**src/rtl/ssd_msg_scroller_if.sv**
```systemverilog
// Control, buffer-write and display-pin bundle for the scrolling 7-segment driver.
// The master drives message/scroll controls; the slave (the driver) owns the pins.
interface ssd_msg_scroller_if #(
  parameter int NUM_DIGITS = 4,
  parameter int AW         = 3
);
  logic                  wr_en;
  logic [AW-1:0]         wr_addr;
  logic [4:0]            wr_char;
  logic                  scroll_en;
  logic                  scroll_dir;
  logic                  pos_load;
  logic [AW-1:0]         pos_val;
  logic [6:0]            seg;
  logic                  dp;
  logic [NUM_DIGITS-1:0] an;
  logic [AW-1:0]         pos;
  logic                  scroll_tick;

  modport master (
    output wr_en, wr_addr, wr_char, scroll_en, scroll_dir, pos_load, pos_val,
    input  seg, dp, an, pos, scroll_tick
  );

  modport slave (
    input  wr_en, wr_addr, wr_char, scroll_en, scroll_dir, pos_load, pos_val,
    output seg, dp, an, pos, scroll_tick
  );
endinterface

```
**src/rtl/ssd_msg_scroller.sv**
```systemverilog
// Multiplexed common-anode 7-segment driver showing a NUM_DIGITS window of a
// writable MSG_LEN-character buffer that can scroll, pause and be repositioned.
module ssd_msg_scroller #(
  parameter int NUM_DIGITS  = 4,
  parameter int MSG_LEN     = 8,
  parameter int REFRESH_DIV = 1024,
  parameter int SCROLL_DIV  = 30000000,
  parameter int AW          = $clog2(MSG_LEN)
) (
  input logic               clk,
  input logic               rst,
  ssd_msg_scroller_if.slave bus
);

  localparam int RW = (REFRESH_DIV > 1) ? $clog2(REFRESH_DIV) : 1;
  localparam int SW = (SCROLL_DIV > 1) ? $clog2(SCROLL_DIV) : 1;
  localparam int DW = (NUM_DIGITS > 1) ? $clog2(NUM_DIGITS) : 1;
  localparam int IW = (MSG_LEN > 1) ? $clog2(MSG_LEN) : 1;
  localparam logic [4:0] BLANK_CODE = 5'd16;

  function automatic logic [6:0] decode(input logic [4:0] code);
    logic [6:0] s;
    case (code)
      5'd0:    s = 7'b1000000;
      5'd1:    s = 7'b1111001;
      5'd2:    s = 7'b0100100;
      5'd3:    s = 7'b0110000;
      5'd4:    s = 7'b0011001;
      5'd5:    s = 7'b0010010;
      5'd6:    s = 7'b0000010;
      5'd7:    s = 7'b1111000;
      5'd8:    s = 7'b0000000;
      5'd9:    s = 7'b0010000;
      5'd10:   s = 7'b0001000;
      5'd11:   s = 7'b0000011;
      5'd12:   s = 7'b1000110;
      5'd13:   s = 7'b0100001;
      5'd14:   s = 7'b0000110;
      5'd15:   s = 7'b0001110;
      5'd17:   s = 7'b1000111;
      5'd18:   s = 7'b1000110;
      5'd19:   s = 7'b0001100;
      5'd20:   s = 7'b0001001;
      5'd21:   s = 7'b1000001;
      5'd22:   s = 7'b0111111;
      default: s = 7'b1111111;
    endcase
    return s;
  endfunction

  logic [4:0]            buf_r [MSG_LEN];
  logic [RW-1:0]         refresh_cnt_r;
  logic [SW-1:0]         scroll_cnt_r;
  logic [DW-1:0]         digit_r;
  logic [AW-1:0]         pos_r;
  logic [6:0]            seg_r;
  logic [NUM_DIGITS-1:0] an_r;
  logic                  tick_r;

  logic [AW:0]           idx_sum_s;
  logic [AW:0]           idx_s;
  logic [AW-1:0]         pos_step_s;
  logic [AW-1:0]         pos_load_val_s;
  logic                  wr_ok_s;
  logic                  refresh_tc_s;
  logic                  scroll_tc_s;

  // Window index of the digit being refreshed, next scroll position and input qualification.
  always_comb begin
    idx_sum_s = {1'b0, pos_r} + (AW+1)'(NUM_DIGITS-1) - (AW+1)'(digit_r);
    if (idx_sum_s >= (AW+1)'(MSG_LEN)) begin
      idx_s = idx_sum_s - (AW+1)'(MSG_LEN);
    end else begin
      idx_s = idx_sum_s;
    end

    if (bus.scroll_dir) begin
      if (pos_r == AW'(0)) begin
        pos_step_s = AW'(MSG_LEN-1);
      end else begin
        pos_step_s = pos_r - AW'(1);
      end
    end else begin
      if (pos_r == AW'(MSG_LEN-1)) begin
        pos_step_s = AW'(0);
      end else begin
        pos_step_s = pos_r + AW'(1);
      end
    end

    if ({1'b0, bus.pos_val} >= (AW+1)'(MSG_LEN)) begin
      pos_load_val_s = AW'(0);
    end else begin
      pos_load_val_s = bus.pos_val;
    end

    wr_ok_s      = bus.wr_en && ({1'b0, bus.wr_addr} < (AW+1)'(MSG_LEN));
    refresh_tc_s = (refresh_cnt_r == RW'(REFRESH_DIV-1));
    scroll_tc_s  = (scroll_cnt_r == SW'(SCROLL_DIV-1));
  end

  // Message buffer; out-of-range writes are dropped.
  always_ff @(posedge clk) begin
    if (rst) begin
      for (int i = 0; i < MSG_LEN; i++) begin
        buf_r[i] <= BLANK_CODE;
      end
    end else if (wr_ok_s) begin
      buf_r[IW'(bus.wr_addr)] <= bus.wr_char;
    end
  end

  // Digit multiplexing: the digit selected before the advance is the one lit on this edge.
  always_ff @(posedge clk) begin
    if (rst) begin
      refresh_cnt_r <= RW'(0);
      digit_r       <= DW'(0);
      seg_r         <= 7'b1111111;
      an_r          <= {NUM_DIGITS{1'b1}};
    end else if (refresh_tc_s) begin
      refresh_cnt_r <= RW'(0);
      seg_r         <= decode(buf_r[IW'(idx_s)]);
      an_r          <= ~(NUM_DIGITS'(1) << digit_r);
      if (digit_r == DW'(NUM_DIGITS-1)) begin
        digit_r <= DW'(0);
      end else begin
        digit_r <= digit_r + DW'(1);
      end
    end else begin
      refresh_cnt_r <= refresh_cnt_r + RW'(1);
    end
  end

  // Scroll timer and window position; a load wins over a coincident step and never ticks.
  always_ff @(posedge clk) begin
    if (rst) begin
      scroll_cnt_r <= SW'(0);
      pos_r        <= AW'(0);
      tick_r       <= 1'b0;
    end else if (bus.pos_load) begin
      scroll_cnt_r <= SW'(0);
      pos_r        <= pos_load_val_s;
      tick_r       <= 1'b0;
    end else if (bus.scroll_en && scroll_tc_s) begin
      scroll_cnt_r <= SW'(0);
      pos_r        <= pos_step_s;
      tick_r       <= 1'b1;
    end else if (bus.scroll_en) begin
      scroll_cnt_r <= scroll_cnt_r + SW'(1);
      tick_r       <= 1'b0;
    end else begin
      tick_r       <= 1'b0;
    end
  end

  assign bus.seg         = seg_r;
  assign bus.an          = an_r;
  assign bus.pos         = pos_r;
  assign bus.scroll_tick = tick_r;
  assign bus.dp          = 1'b1;

endmodule
```
**src/flat_wrapper.sv**
```systemverilog
// flat-port wrapper written by rule: the top's interface ports become plain ports
module ssd_msg_scroller_flat 
#(
  parameter int NUM_DIGITS  = 4,
  parameter int MSG_LEN     = 8,
  parameter int REFRESH_DIV = 1024,
  parameter int SCROLL_DIV  = 30000000,
  parameter int AW          = $clog2(MSG_LEN)
)
  (clk, rst, bus_wr_en, bus_wr_addr, bus_wr_char, bus_scroll_en, bus_scroll_dir, bus_pos_load, bus_pos_val, bus_seg, bus_dp, bus_an, bus_pos, bus_scroll_tick);
  ssd_msg_scroller_if #(.NUM_DIGITS(NUM_DIGITS), .AW(AW)) bus_i ();
  input logic clk;
  input logic rst;
  input wire logic [$bits(bus_i.wr_en)-1:0] bus_wr_en;
  input wire logic [$bits(bus_i.wr_addr)-1:0] bus_wr_addr;
  input wire logic [$bits(bus_i.wr_char)-1:0] bus_wr_char;
  input wire logic [$bits(bus_i.scroll_en)-1:0] bus_scroll_en;
  input wire logic [$bits(bus_i.scroll_dir)-1:0] bus_scroll_dir;
  input wire logic [$bits(bus_i.pos_load)-1:0] bus_pos_load;
  input wire logic [$bits(bus_i.pos_val)-1:0] bus_pos_val;
  output wire logic [$bits(bus_i.seg)-1:0] bus_seg;
  output wire logic [$bits(bus_i.dp)-1:0] bus_dp;
  output wire logic [$bits(bus_i.an)-1:0] bus_an;
  output wire logic [$bits(bus_i.pos)-1:0] bus_pos;
  output wire logic [$bits(bus_i.scroll_tick)-1:0] bus_scroll_tick;
  assign bus_i.wr_en = bus_wr_en;
  assign bus_i.wr_addr = bus_wr_addr;
  assign bus_i.wr_char = bus_wr_char;
  assign bus_i.scroll_en = bus_scroll_en;
  assign bus_i.scroll_dir = bus_scroll_dir;
  assign bus_i.pos_load = bus_pos_load;
  assign bus_i.pos_val = bus_pos_val;
  assign bus_seg = bus_i.seg;
  assign bus_dp = bus_i.dp;
  assign bus_an = bus_i.an;
  assign bus_pos = bus_i.pos;
  assign bus_scroll_tick = bus_i.scroll_tick;
  ssd_msg_scroller #(.NUM_DIGITS(NUM_DIGITS), .MSG_LEN(MSG_LEN), .REFRESH_DIV(REFRESH_DIV), .SCROLL_DIV(SCROLL_DIV), .AW(AW)) u_core (.clk(clk), .rst(rst), .bus(bus_i));
endmodule
```
**config.mk**
```make
export PLATFORM = ihp-sg13g2
export DESIGN_NAME = ssd_msg_scroller_flat
export DESIGN_NICKNAME = d
export VERILOG_FILES = /design/src/rtl/ssd_msg_scroller_if.sv /design/src/rtl/ssd_msg_scroller.sv /design/src/flat_wrapper.sv
export SDC_FILE = /design/constraint.sdc
export NUM_CORES = 1
export LEC_CHECK = 0
export ABC_CLOCK_PERIOD_IN_PS = 3710
export CAP_MARGIN = 20
export CORE_ASPECT_RATIO = 2
export CORE_MARGIN = 20
export CORE_UTILIZATION = 40
export CTS_BUF_LIST = sg13g2_buf_8
export DETAILED_ROUTE_END_ITERATION = 6
export DONT_BUFFER_PORTS = 1
export SYNTH_ARGS = -nofsm -noshare
export SYNTH_HDL_FRONTEND = slang
export SYNTH_SLANG_ARGS = --single-unit
```
**constraint.sdc**
```tcl
create_clock -name clk -period 3.71 [get_ports clk]
set_input_delay 0.742 -clock clk [delete_from_list [all_inputs] [get_ports clk]]
set_output_delay 0.742 -clock clk [all_outputs]
set_load 0.02 [all_outputs]
```
After elaboration in Yosys (flattened, before gate mapping)
Memory sizes are Yosys's and may differ from the RTL's. A register that Yosys moved wholly into a read port is not among the register bits. Cells that the tools add are included.

Mux-type cells: 16. Equality and inequality tests: 4. $add $sub $neg: 8. Shifts and indexed selects: 1. Reductions and logical operators: 7. Bitwise logic cells: 1. Magnitude comparators: 1.

Operators by type and width (number): 25-bit by 1-bit adder with 25-bit output, second input constant (1); 25-bit == test, second input constant (1); 3-bit two-way mux (7); 10-bit by 1-bit adder with 10-bit output, second input constant (1); 10-bit == test, second input constant (1); 1-bit two-way mux (7); 3-bit by 1-bit subtractor with 3-bit output, second input constant (2); 5-bit two-way mux (1); 5-bit OR reduction (1); 3-bit by 2-bit adder with 4-bit output, second input constant (1); 4-bit >= comparator, second input constant (1); 4-bit inverter (1); 2-bit OR reduction (2); 1-bit by 2-bit << shifter with 4-bit output, first input constant (1); 4-bit by 2-bit subtractor with 4-bit output (1); 3-bit by 1-bit adder with 3-bit output, second input constant (1); 3-bit == test, second input constant (1); 3-bit zero test (1); 3-bit OR reduction (1); 2-bit by 1-bit adder with 2-bit output, second input constant (1); 2-bit == test, second input constant (1); 2-bit two-way mux (1); 2-bit nonzero test (1); 1-bit logical AND (1).

Flip-flop bits (word level): 45. Memories kept: 2. Output and inout bits: 16. Memory bits (writable): 40. Bits of input ports: 17. ROM bits: 224.

Memory list: (name not given) (words 32, bits a word 7, read ports 1, clocked after memory_dff 1, wr ports 0, line ssd_msg_scroller.sv:23) `case (code)`; u_core.buf_r (words 8, bits a word 5, read ports 1, clocked after memory_dff 0, wr ports 8, line ssd_msg_scroller.sv:51) `logic [4:0] buf_r [MSG_LEN];`.

Depth between registers and ports, before layout
Gate-level depths: netlist (run 1).

Word-level depth: 5. Depth in mapped cells: 13.

Least setup slack after synthesis (run 1)
No wires, ideal clock.

Path kind: input port to flip-flop. Start: input port bus_scroll_en. End: register u_core.scroll_cnt_r[21]. Data required time: 3.571 ns. Library setup time: 0.139 ns. Slack: 1.777 ns. Arrival: 1.794 ns. Stages: 7. Path through: buf_1 > nand4_1 > nor3_2 > nand3_1 > nor3_1 > nand2_1 > a221oi_1.

Cells in the longest elaborated chain, start to end: 2.

Ends and longest elaborated chain: start, declared (line flat_wrapper.sv:17) `input wire logic [$bits(bus_i.scroll_en)-1:0] bus_scroll_en;`; 1-bit logical AND (line ssd_msg_scroller.sv:144) `end else if (bus.scroll_en && scroll_tc_s) begin`; 3-bit OR reduction (no line); end signal, assigned (line ssd_msg_scroller.sv:149) `scroll_cnt_r <= scroll_cnt_r + SW'(1);`; end, declared (line ssd_msg_scroller.sv:53) `logic [SW-1:0] scroll_cnt_r;`.

Several ways; a longest one is shown, not always the timed one. A chain may end at the register's enable or synchronous reset.

Final worst setup path (run 1)
Start: register u_core.pos_r[0] (netlist: u_core.bus.pos[0]). End: register u_core.seg_r[4] (netlist: u_core.bus.seg[4]).

Cells in the longest elaborated chain, start to end: 5. Elaborated cells on any way between the ends: 6. Those cells by class: add/sub: 3; order compare: 1; mux: 1; memory: 1.

Ends and longest elaborated chain: start, declared (line ssd_msg_scroller.sv:55) `logic [AW-1:0] pos_r;`; start signal, assigned (line ssd_msg_scroller.sv:142) `pos_r <= pos_load_val_s;`; start signal, assigned (line ssd_msg_scroller.sv:146) `pos_r <= pos_step_s;`; 3-bit by 2-bit adder with 4-bit output (*) (line ssd_msg_scroller.sv:70) `idx_sum_s = {1'b0, pos_r} + (AW+1)'(NUM_DIGITS-1) - (AW+1)'(digit_r);`; 4-bit by 2-bit subtractor with 4-bit output (*) (line ssd_msg_scroller.sv:70); 4-bit >= comparator or 3-bit by 1-bit subtractor with 3-bit output (tied branches) (line ssd_msg_scroller.sv:71, ssd_msg_scroller.sv:72); 3-bit two-way mux (*) (line ssd_msg_scroller.sv:71) `if (idx_sum_s >= (AW+1)'(MSG_LEN)) begin`; memory read 8 x 5 bit (*); end, declared (line ssd_msg_scroller.sv:56) `logic [6:0] seg_r;`.

Every way passes the cells marked *; elsewhere a longest branch is shown, timed or not.

==> out/summary.txt, run 1 <==
Status: finished with violations
Violated checks: fanout limit
# port buffers: 0
CTS Buf Count: 17
R2R Path Start: u_core.bus.pos[0]
Final setup skew: 0.00778 ns
Initial Utilization: 40.7%
Worst Setup EP: u_core.bus.seg[4]
Kind of critical path: reg -> reg
F_max: 0.365 GHz
Area share of the largest cell type after synthesis: 45.5%
Post-Route WL: 17,400 µm
Startpoint Class: flop
Nets: 717
Tap cell count: 0
Ys Warns: 1
Setup ws final: 0.973 ns
First-pass GRT wire length: 27,600 µm
Area grow syn2layout: 7.74%
Average wire per standard cell: 24.8 µm
Vias in the first global route: 4,171
DR vias/cell: 6.18
Post-CTS Setup Repair Bufs: 0
Cells after Synth: 608
Die extent in y: 262 µm
Slew Limit Fails: 0
# rows: 58
Worst Hold Path Cells: 2
Post-synthesis cell area: 9900 µm²
Overflow after GRT: 0
RePlAce Congestion: 0.498
H-tree lvl count: 4
Largest vdd supply drop: 5.03 mV
PwrDens: 196 nW/µm²
Post-synthesis cell type count: 36
Setup crit start: u_core.bus.pos[0]
Tcrit/Tclk final: 73.8%
N_diodes: 0
Sequential share of the synthesized area: 45.5%
Hold_buf cts: 0
Top FF cell, synth: dfrbpq_1
Most frequent cells in the layout: tiehi (93), dfrbpq_1 (92), nor2_1 (62)
Max_slew headroom: 75.6%
Seq cells post-synth: 92
Cell accounting for the most synthesized area: dfrbpq_1
Worst R2R Path Depth: 10
Commonest non-fill, non-tap cell in the layout: tiehi
Min-delay worst type: reg -> reg
Root Buffer: buf_8
Leak: 886 nW
Initial DRC count: 276
Max-fanout violation count: 1
Final min period: 2.74 ns
R2R Setup Slk: 0.97 ns
Critical Path Sink Type: flop
CTS clk-pin slew, worst paths: 0.03 ns
Multi-input logic area: 4740 µm²
Sum Neg Setup Slack: 0 ns
Max cap viols: 0
DIE AREA: 39,700 µm²
Critical path required time: 3.81 ns
Avg Cell Area, Syn: 16.3 µm²
Slew @ Worst Pin: 0.612 ns
Place WS: 0.974 ns
Pre-Repair DR Iteration Count: 4
Worst r2r dst: u_core.bus.seg[4]
Unrepaired setup endpoints after global routing: false
All-Layer GR Usage: 6.18%
Max clock buf depth: 2
Largest net degree at the start of global routing: 65
Worst-skew pair later-pin latency: 0.23 ns
# fillers: 1,509
Chip width: 151 µm
Post-route ant nets: 0
# resized after CTS: 0
CP Max Fanout: 8
Vias: 4,341
FF/Latch Area: 4510 µm²
Drt drc: 0
Final Hold Fails: 0
Final setup fails: 0
Core area: 24,300 µm²
Synth area leaders: dfrbpq_1 (46%), nor2_1 (4.5%), mux2_1 (4.4%), nand2_1 (3.9%), o21ai_1 (3.7%)
CTS tree: built
CP Data Arrival Time: 2.84 ns
Initial antenna violation count: 0
I/O pins: 33
Post-DP HPWL: 13,600 µm
TritonCTS Sinks: 92
Layout cell share with drive strength beyond 1: 3.13%
[worst min path at each step]
stage,from,end,slack (ns)
5_1_grt,u_core.buf_r[7][2],u_core.buf_r[7][2],0.32
3_3_place_gp,u_core.buf_r[1][2],u_core.buf_r[1][2],0.29
2_1_floorplan,u_core.scroll_cnt_r[11],u_core.scroll_cnt_r[11],0.27
6_report,u_core.scroll_cnt_r[11],u_core.scroll_cnt_r[11],0.30
3_5_place_dp,u_core.buf_r[5][2],u_core.buf_r[5][2],0.29
4_1_cts,u_core.buf_r[5][2],u_core.buf_r[5][2],0.31
[critical path: stages, from the launching register on]
cell,delay [ns]
dfrbpq_1,0.32
nand2b_1,0.30
a21oi_2,0.18
xnor2_1,0.42
mux2_1,0.26
a221oi_1,0.35
buf_1,0.23
buf_1,0.17
nor3_1,0.06
nor4_1,0.21
nor3_1,0.09
[synth_stat cells (3+ instances only)]
master	count
dfrbpq_1	92
nor2_1	62
nand2_1	53
o21ai_1	40
nand2b_1	31
buf_1	27
a21oi_1	24
mux2_1	24
nor3_1	24
xnor2_1	24
xor2_1	21
nand3_1	20
inv_1	19
a21o_1	17
nor2b_1	17
and2_1	16
nand3b_1	14
nand4_1	11
buf_4	10
a221oi_1	9
a22oi_1	8
nor4_1	7
buf_2	6
or2_1	6
mux4_1	5
buf_8	4
or4_1	4
and3_1	3
and4_1	3
[final cells by class]
cell class | instances | area share [%]
flip-flops and latches | 92 | 42.3
repair buffers | 29 | 1.97
clock inverters | 4 | 0.204
clock buffers | 17 | 3.76
multi-input cells | 448 | 44.5
tie cells | 93 | 6.33
inverters | 19 | 0.970
[stage by stage]
step	hold WS, ns	power (W)	instance area, µm²	utilization [%]	cells
after floorplan	0.273	0.00150	10600	-	700
after global placement	0.289	0.00150	10200	42.1	681
after detailed placement	0.294	0.00150	10200	42.1	681
after CTS	0.306	0.00211	10700	43.9	702
after global routing	0.323	0.00217	10700	43.9	702
final	0.305	0.00209	10700	43.9	702
[state kept, by name, summed over array words and instances, names as in the netlist]
name	flops
u_core.bus.pos	3
u_core.bus.seg	7
u_core.bus.an	4
u_core.bus.scroll_tick	1
u_core.buf_r	40
u_core.scroll_cnt_r	25
u_core.digit_r	2
u_core.refresh_cnt_r	10
[report_power, final]
group	switching, W	internal [W]	total (W)
clock	0.000260	0.000337	0.000598
sequential	0.00000887	0.00133	0.00134
combinational	0.0000859	0.0000685	0.000155
[cells by family (layout without fill, tap and decap cells)]
family                    count (synthesis)  in the layout  share of synthesized area (%)
AOI/OAI and AO/OA                        99             99                           10.4
DFF                                      92             92                           45.5
xor gates and xnor gates                 45             45                           6.60
and+or+nand+nor                         275            275                           24.6
other                                     1             93                         0.0733
muxes                                    29             29                           6.32
buffers and inverters                    67             69                           6.45
[per-layer routing]
layer   up-vias  track usage [%]  routed length [µm]
Metal2     1957             18.8               10400
Metal4        0            0.221                1020
Metal3      136             7.30                6000
Metal5        -                0                   0
Metal1     2248                -                   -
Power figures use the tool's default switching activity.
==> run 2: changes to the inputs <==
--- a/config.mk
+++ b/config.mk
@@ -5,7 +5,7 @@
 export SDC_FILE = /design/constraint.sdc
 export NUM_CORES = 1
 export LEC_CHECK = 0
-export ABC_CLOCK_PERIOD_IN_PS = 3710
+export ABC_CLOCK_PERIOD_IN_PS = 2750
 export CAP_MARGIN = 20
 export CORE_ASPECT_RATIO = 2
 export CORE_MARGIN = 20
==> constraint.sdc (replaced) <==
create_clock -name clk -period 2.75 [get_ports clk]
set_input_delay 0.55 -clock clk [delete_from_list [all_inputs] [get_ports clk]]
set_output_delay 0.55 -clock clk [all_outputs]
set_load 0.02 [all_outputs]
==> run 2 against run 1 <==
- the run still ends with fanout limit unresolved
- register-to-register slack got worse by 0.62 ns
- sequential power rose by 35%
- design area rose by 0.34%
- first-iteration DRC count fell by 0.72%
- setup slack got worse by 0.62 ns
- global-route usage barely moved
- sequential share of layout area fell by 0.14 points
- fmax rose by 14%
- non-clock buffer count rose by 5
- final cell count rose by 0.71%
- largest power group unchanged
- highest routed layer is now Metal5
==> out/summary.txt, run 2 (same netlist as run 1, synthesis figures left out) <==
CP Max Fanout: 8 (unchanged)
I/O pins: 33 (unchanged)
Post-Route WL: 17,300 µm (was 17,400 µm)
Worst R2R Path Depth: 9 (was 10)
CTS clk-pin slew, worst paths: 0.03 ns (about the same)
CP Data Arrival Time: 2.50 ns (was 2.84 ns)
R2R Path Start: u_core.bus.pos[0] (unchanged)
Status: finished with violations (unchanged)
Setup crit start: u_core.bus.pos[0] (unchanged)
Tap cell count: 0 (unchanged)
Layout cell share with drive strength beyond 1: 3.11% (was 3.13%)
Slew Limit Fails: 0 (unchanged)
N_diodes: 0 (unchanged)
Worst r2r dst: u_core.bus.seg[6] (was u_core.bus.seg[4])
Worst path depth: 9 (was 10)
Sum Neg Setup Slack: 0 ns (unchanged)
Violated checks: fanout limit (unchanged)
Post-DP HPWL: 13,500 µm (was 13,600 µm)
Initial antenna violation count: 0 (unchanged)
Die extent in y: 262 µm (unchanged)
Commonest non-fill, non-tap cell in the layout: tiehi (unchanged)
Kind of critical path: reg -> reg (unchanged)
DR vias/cell: 6.08 (was 6.18)
Critical Path Sink Type: flop (unchanged)
R2R Setup Slk: 0.35 ns (was 0.97 ns)
Drt drc: 0 (unchanged)
CTS Buf Count: 17 (unchanged)
Worst Setup EP: u_core.bus.seg[6] (was u_core.bus.seg[4])
Max clock buf depth: 2 (unchanged)
CTS tree: built (unchanged)
Worst hold slack: 0.308 ns (was 0.305 ns)
CP cell instances: nand2b_1 -> a21o_1 -> xnor2_1 -> mux2_1 -> a221oi_1 -> buf_1 -> mux2_1 -> o21ai_1 -> a221oi_1 (was nand2b_1 -> a21oi_2 -> xnor2_1 -> mux2_1 -> a221oi_1 -> buf_1 -> buf_1 -> nor3_1 -> nor4_1 -> nor3_1)
PwrDens: 263 nW/µm² (was 196 nW/µm²)
Worst-skew pair later-pin latency: 0.23 ns (about the same)
Core area: 24,300 µm² (unchanged)
Largest net degree at the start of global routing: 65 (unchanged)
Average wire per standard cell: 24.4 µm (was 24.8 µm)
Family with the most delay on the worst path: compound AO/OA/AOI/OAI gates (was simple AND/OR/NAND/NOR gates)
Final setup skew: 0.00622 ns (was 0.00778 ns)
Final setup fails: 0 (unchanged)
Most frequent cells in the layout: tiehi (93), dfrbpq_1 (92), nor2_1 (62) (unchanged)
Chip width: 151 µm (unchanged)
Peak per-stage delay on the critical path: 0.38 ns (was 0.42 ns)
Unrepaired setup endpoints after global routing: false (unchanged)
Post-route ant nets: 0 (unchanged)
Tcrit/Tclk final: 87.3% (was 73.8%)
H-tree lvl count: 4 (unchanged)
Worst path slowest cell: a221oi_1 (was xnor2_1)
Initial Utilization: 40.7% (unchanged)
DIE AREA: 39,700 µm² (unchanged)
Min-delay worst type: reg -> reg (unchanged)
F_max: 0.417 GHz (was 0.365 GHz)
# resized after CTS: 0 (unchanged)
Max-fanout violation count: 1 (unchanged)
Initial DRC count: 274 (was 276)
Hold_buf cts: 0 (unchanged)
Nets: 722 (was 717)
Max_slew headroom: 78.5% (was 75.6%)
Overflow after GRT: 0 (unchanged)
Vias: 4,302 (was 4,341)
Largest registers: u_core.buf_r: 40 flops, u_core.scroll_cnt_r: 25 flops, u_core.refresh_cnt_r: 10 flops (unchanged)
All-Layer GR Usage: 6.16% (was 6.18%)
Final Hold Fails: 0 (unchanged)
Critical path required time: 2.85 ns (was 3.81 ns)
Reg with most FFs: u_core.buf_r (unchanged)
Slew @ Worst Pin: 0.538 ns (was 0.612 ns)
CP bufs+invs: 1 (was 2)
Post-CTS Setup Repair Bufs: 0 (unchanged)
Max cap viols: 0 (unchanged)
Area grow syn2layout: 8.10% (was 7.74%)
Leak: 887 nW (was 886 nW)
Largest vdd supply drop: 3.00 mV (was 5.03 mV)
Root Buffer: buf_8 (unchanged)
Largest register FFs: 40 (unchanged)
# rows: 58 (unchanged)
# port buffers: 0 (unchanged)
Pre-Repair DR Iteration Count: 4 (unchanged)
RePlAce Congestion: 0.500 (was 0.498)
First-pass GRT wire length: 27,500 µm (was 27,600 µm)
Final min period: 2.40 ns (was 2.74 ns)
TritonCTS Sinks: 92 (unchanged)
Vias in the first global route: 4,142 (was 4,171)
Startpoint Class: flop (unchanged)
==> run 2: changes by cell type in the layout (fill, tap and decap cells not counted) <==
cell / before / now
buf_1: 29 / 34
==> run 2: worst register-to-register path: cells and delay by family, from the launching register on <==
family,cells,stage delay [ns]
compound gates,4,0.80
xor+xnor,1,0.18
buf+inv,1,0.25
flops,1,0.32
mux,2,0.41
simple gates,1,0.31
==> run 2: how the worst min path moves through the flow <==
stage / cells after the start / from / slack [ns] / to
final: 2 / u_core.buf_r[5][0] / 0.31 / u_core.buf_r[5][0]
after global routing: 2 / u_core.scroll_cnt_r[11] / 0.32 / u_core.scroll_cnt_r[11]
after CTS: 2 / u_core.scroll_cnt_r[11] / 0.31 / u_core.scroll_cnt_r[11]
after detailed placement: 2 / u_core.buf_r[5][2] / 0.30 / u_core.buf_r[5][2]
after global placement: 2 / u_core.buf_r[1][3] / 0.29 / u_core.buf_r[1][3]
after floorplan: 2 / u_core.scroll_cnt_r[11] / 0.27 / u_core.scroll_cnt_r[11]
==> run 2: area by class of cell <==
cell class | count | area [µm²]
Fill cell | 1486 | 13600
Multi-Input combinational cell | 448 | 4740
Sequential cell | 92 | 4510
Tie cell | 93 | 675
Clock buffer | 17 | 401
Timing Repair Buffer | 34 | 247
Inverter | 19 | 103
Clock inverter | 4 | 21.8
==> run 2: where the power goes <==
group / internal [W] / switching, W / total, W
registers: 0.00180 / 0.0000130 / 0.00181
clock network: 0.000454 / 0.000337 / 0.000793
logic: 0.0000944 / 0.000117 / 0.000212
==> run 2: metrics by stage <==
step	std cells	util, %	instance area (µm²)	total power (W)	setup slack (ns)
4_1_cts	707	44.0	10700	0.00283	0.372
5_1_grt	707	44.0	10700	0.00291	0.142
2_1_floorplan	700	-	10600	0.00202	0.989
6_report	707	44.0	10700	0.00281	0.350
3_3_place_gp	686	42.3	10300	0.00203	0.416
3_5_place_dp	686	42.3	10300	0.00203	0.379
==> run 2: routing by layer <==
layer / GRT usage [%] / up-vias / wire length, µm
Metal5: 0 / - / 26
Metal2: 18.5 / 1933 / 10500
Metal1: - / 2250 / -
Metal4: 0.349 / 3 / 948
Metal3: 7.32 / 116 / 5770
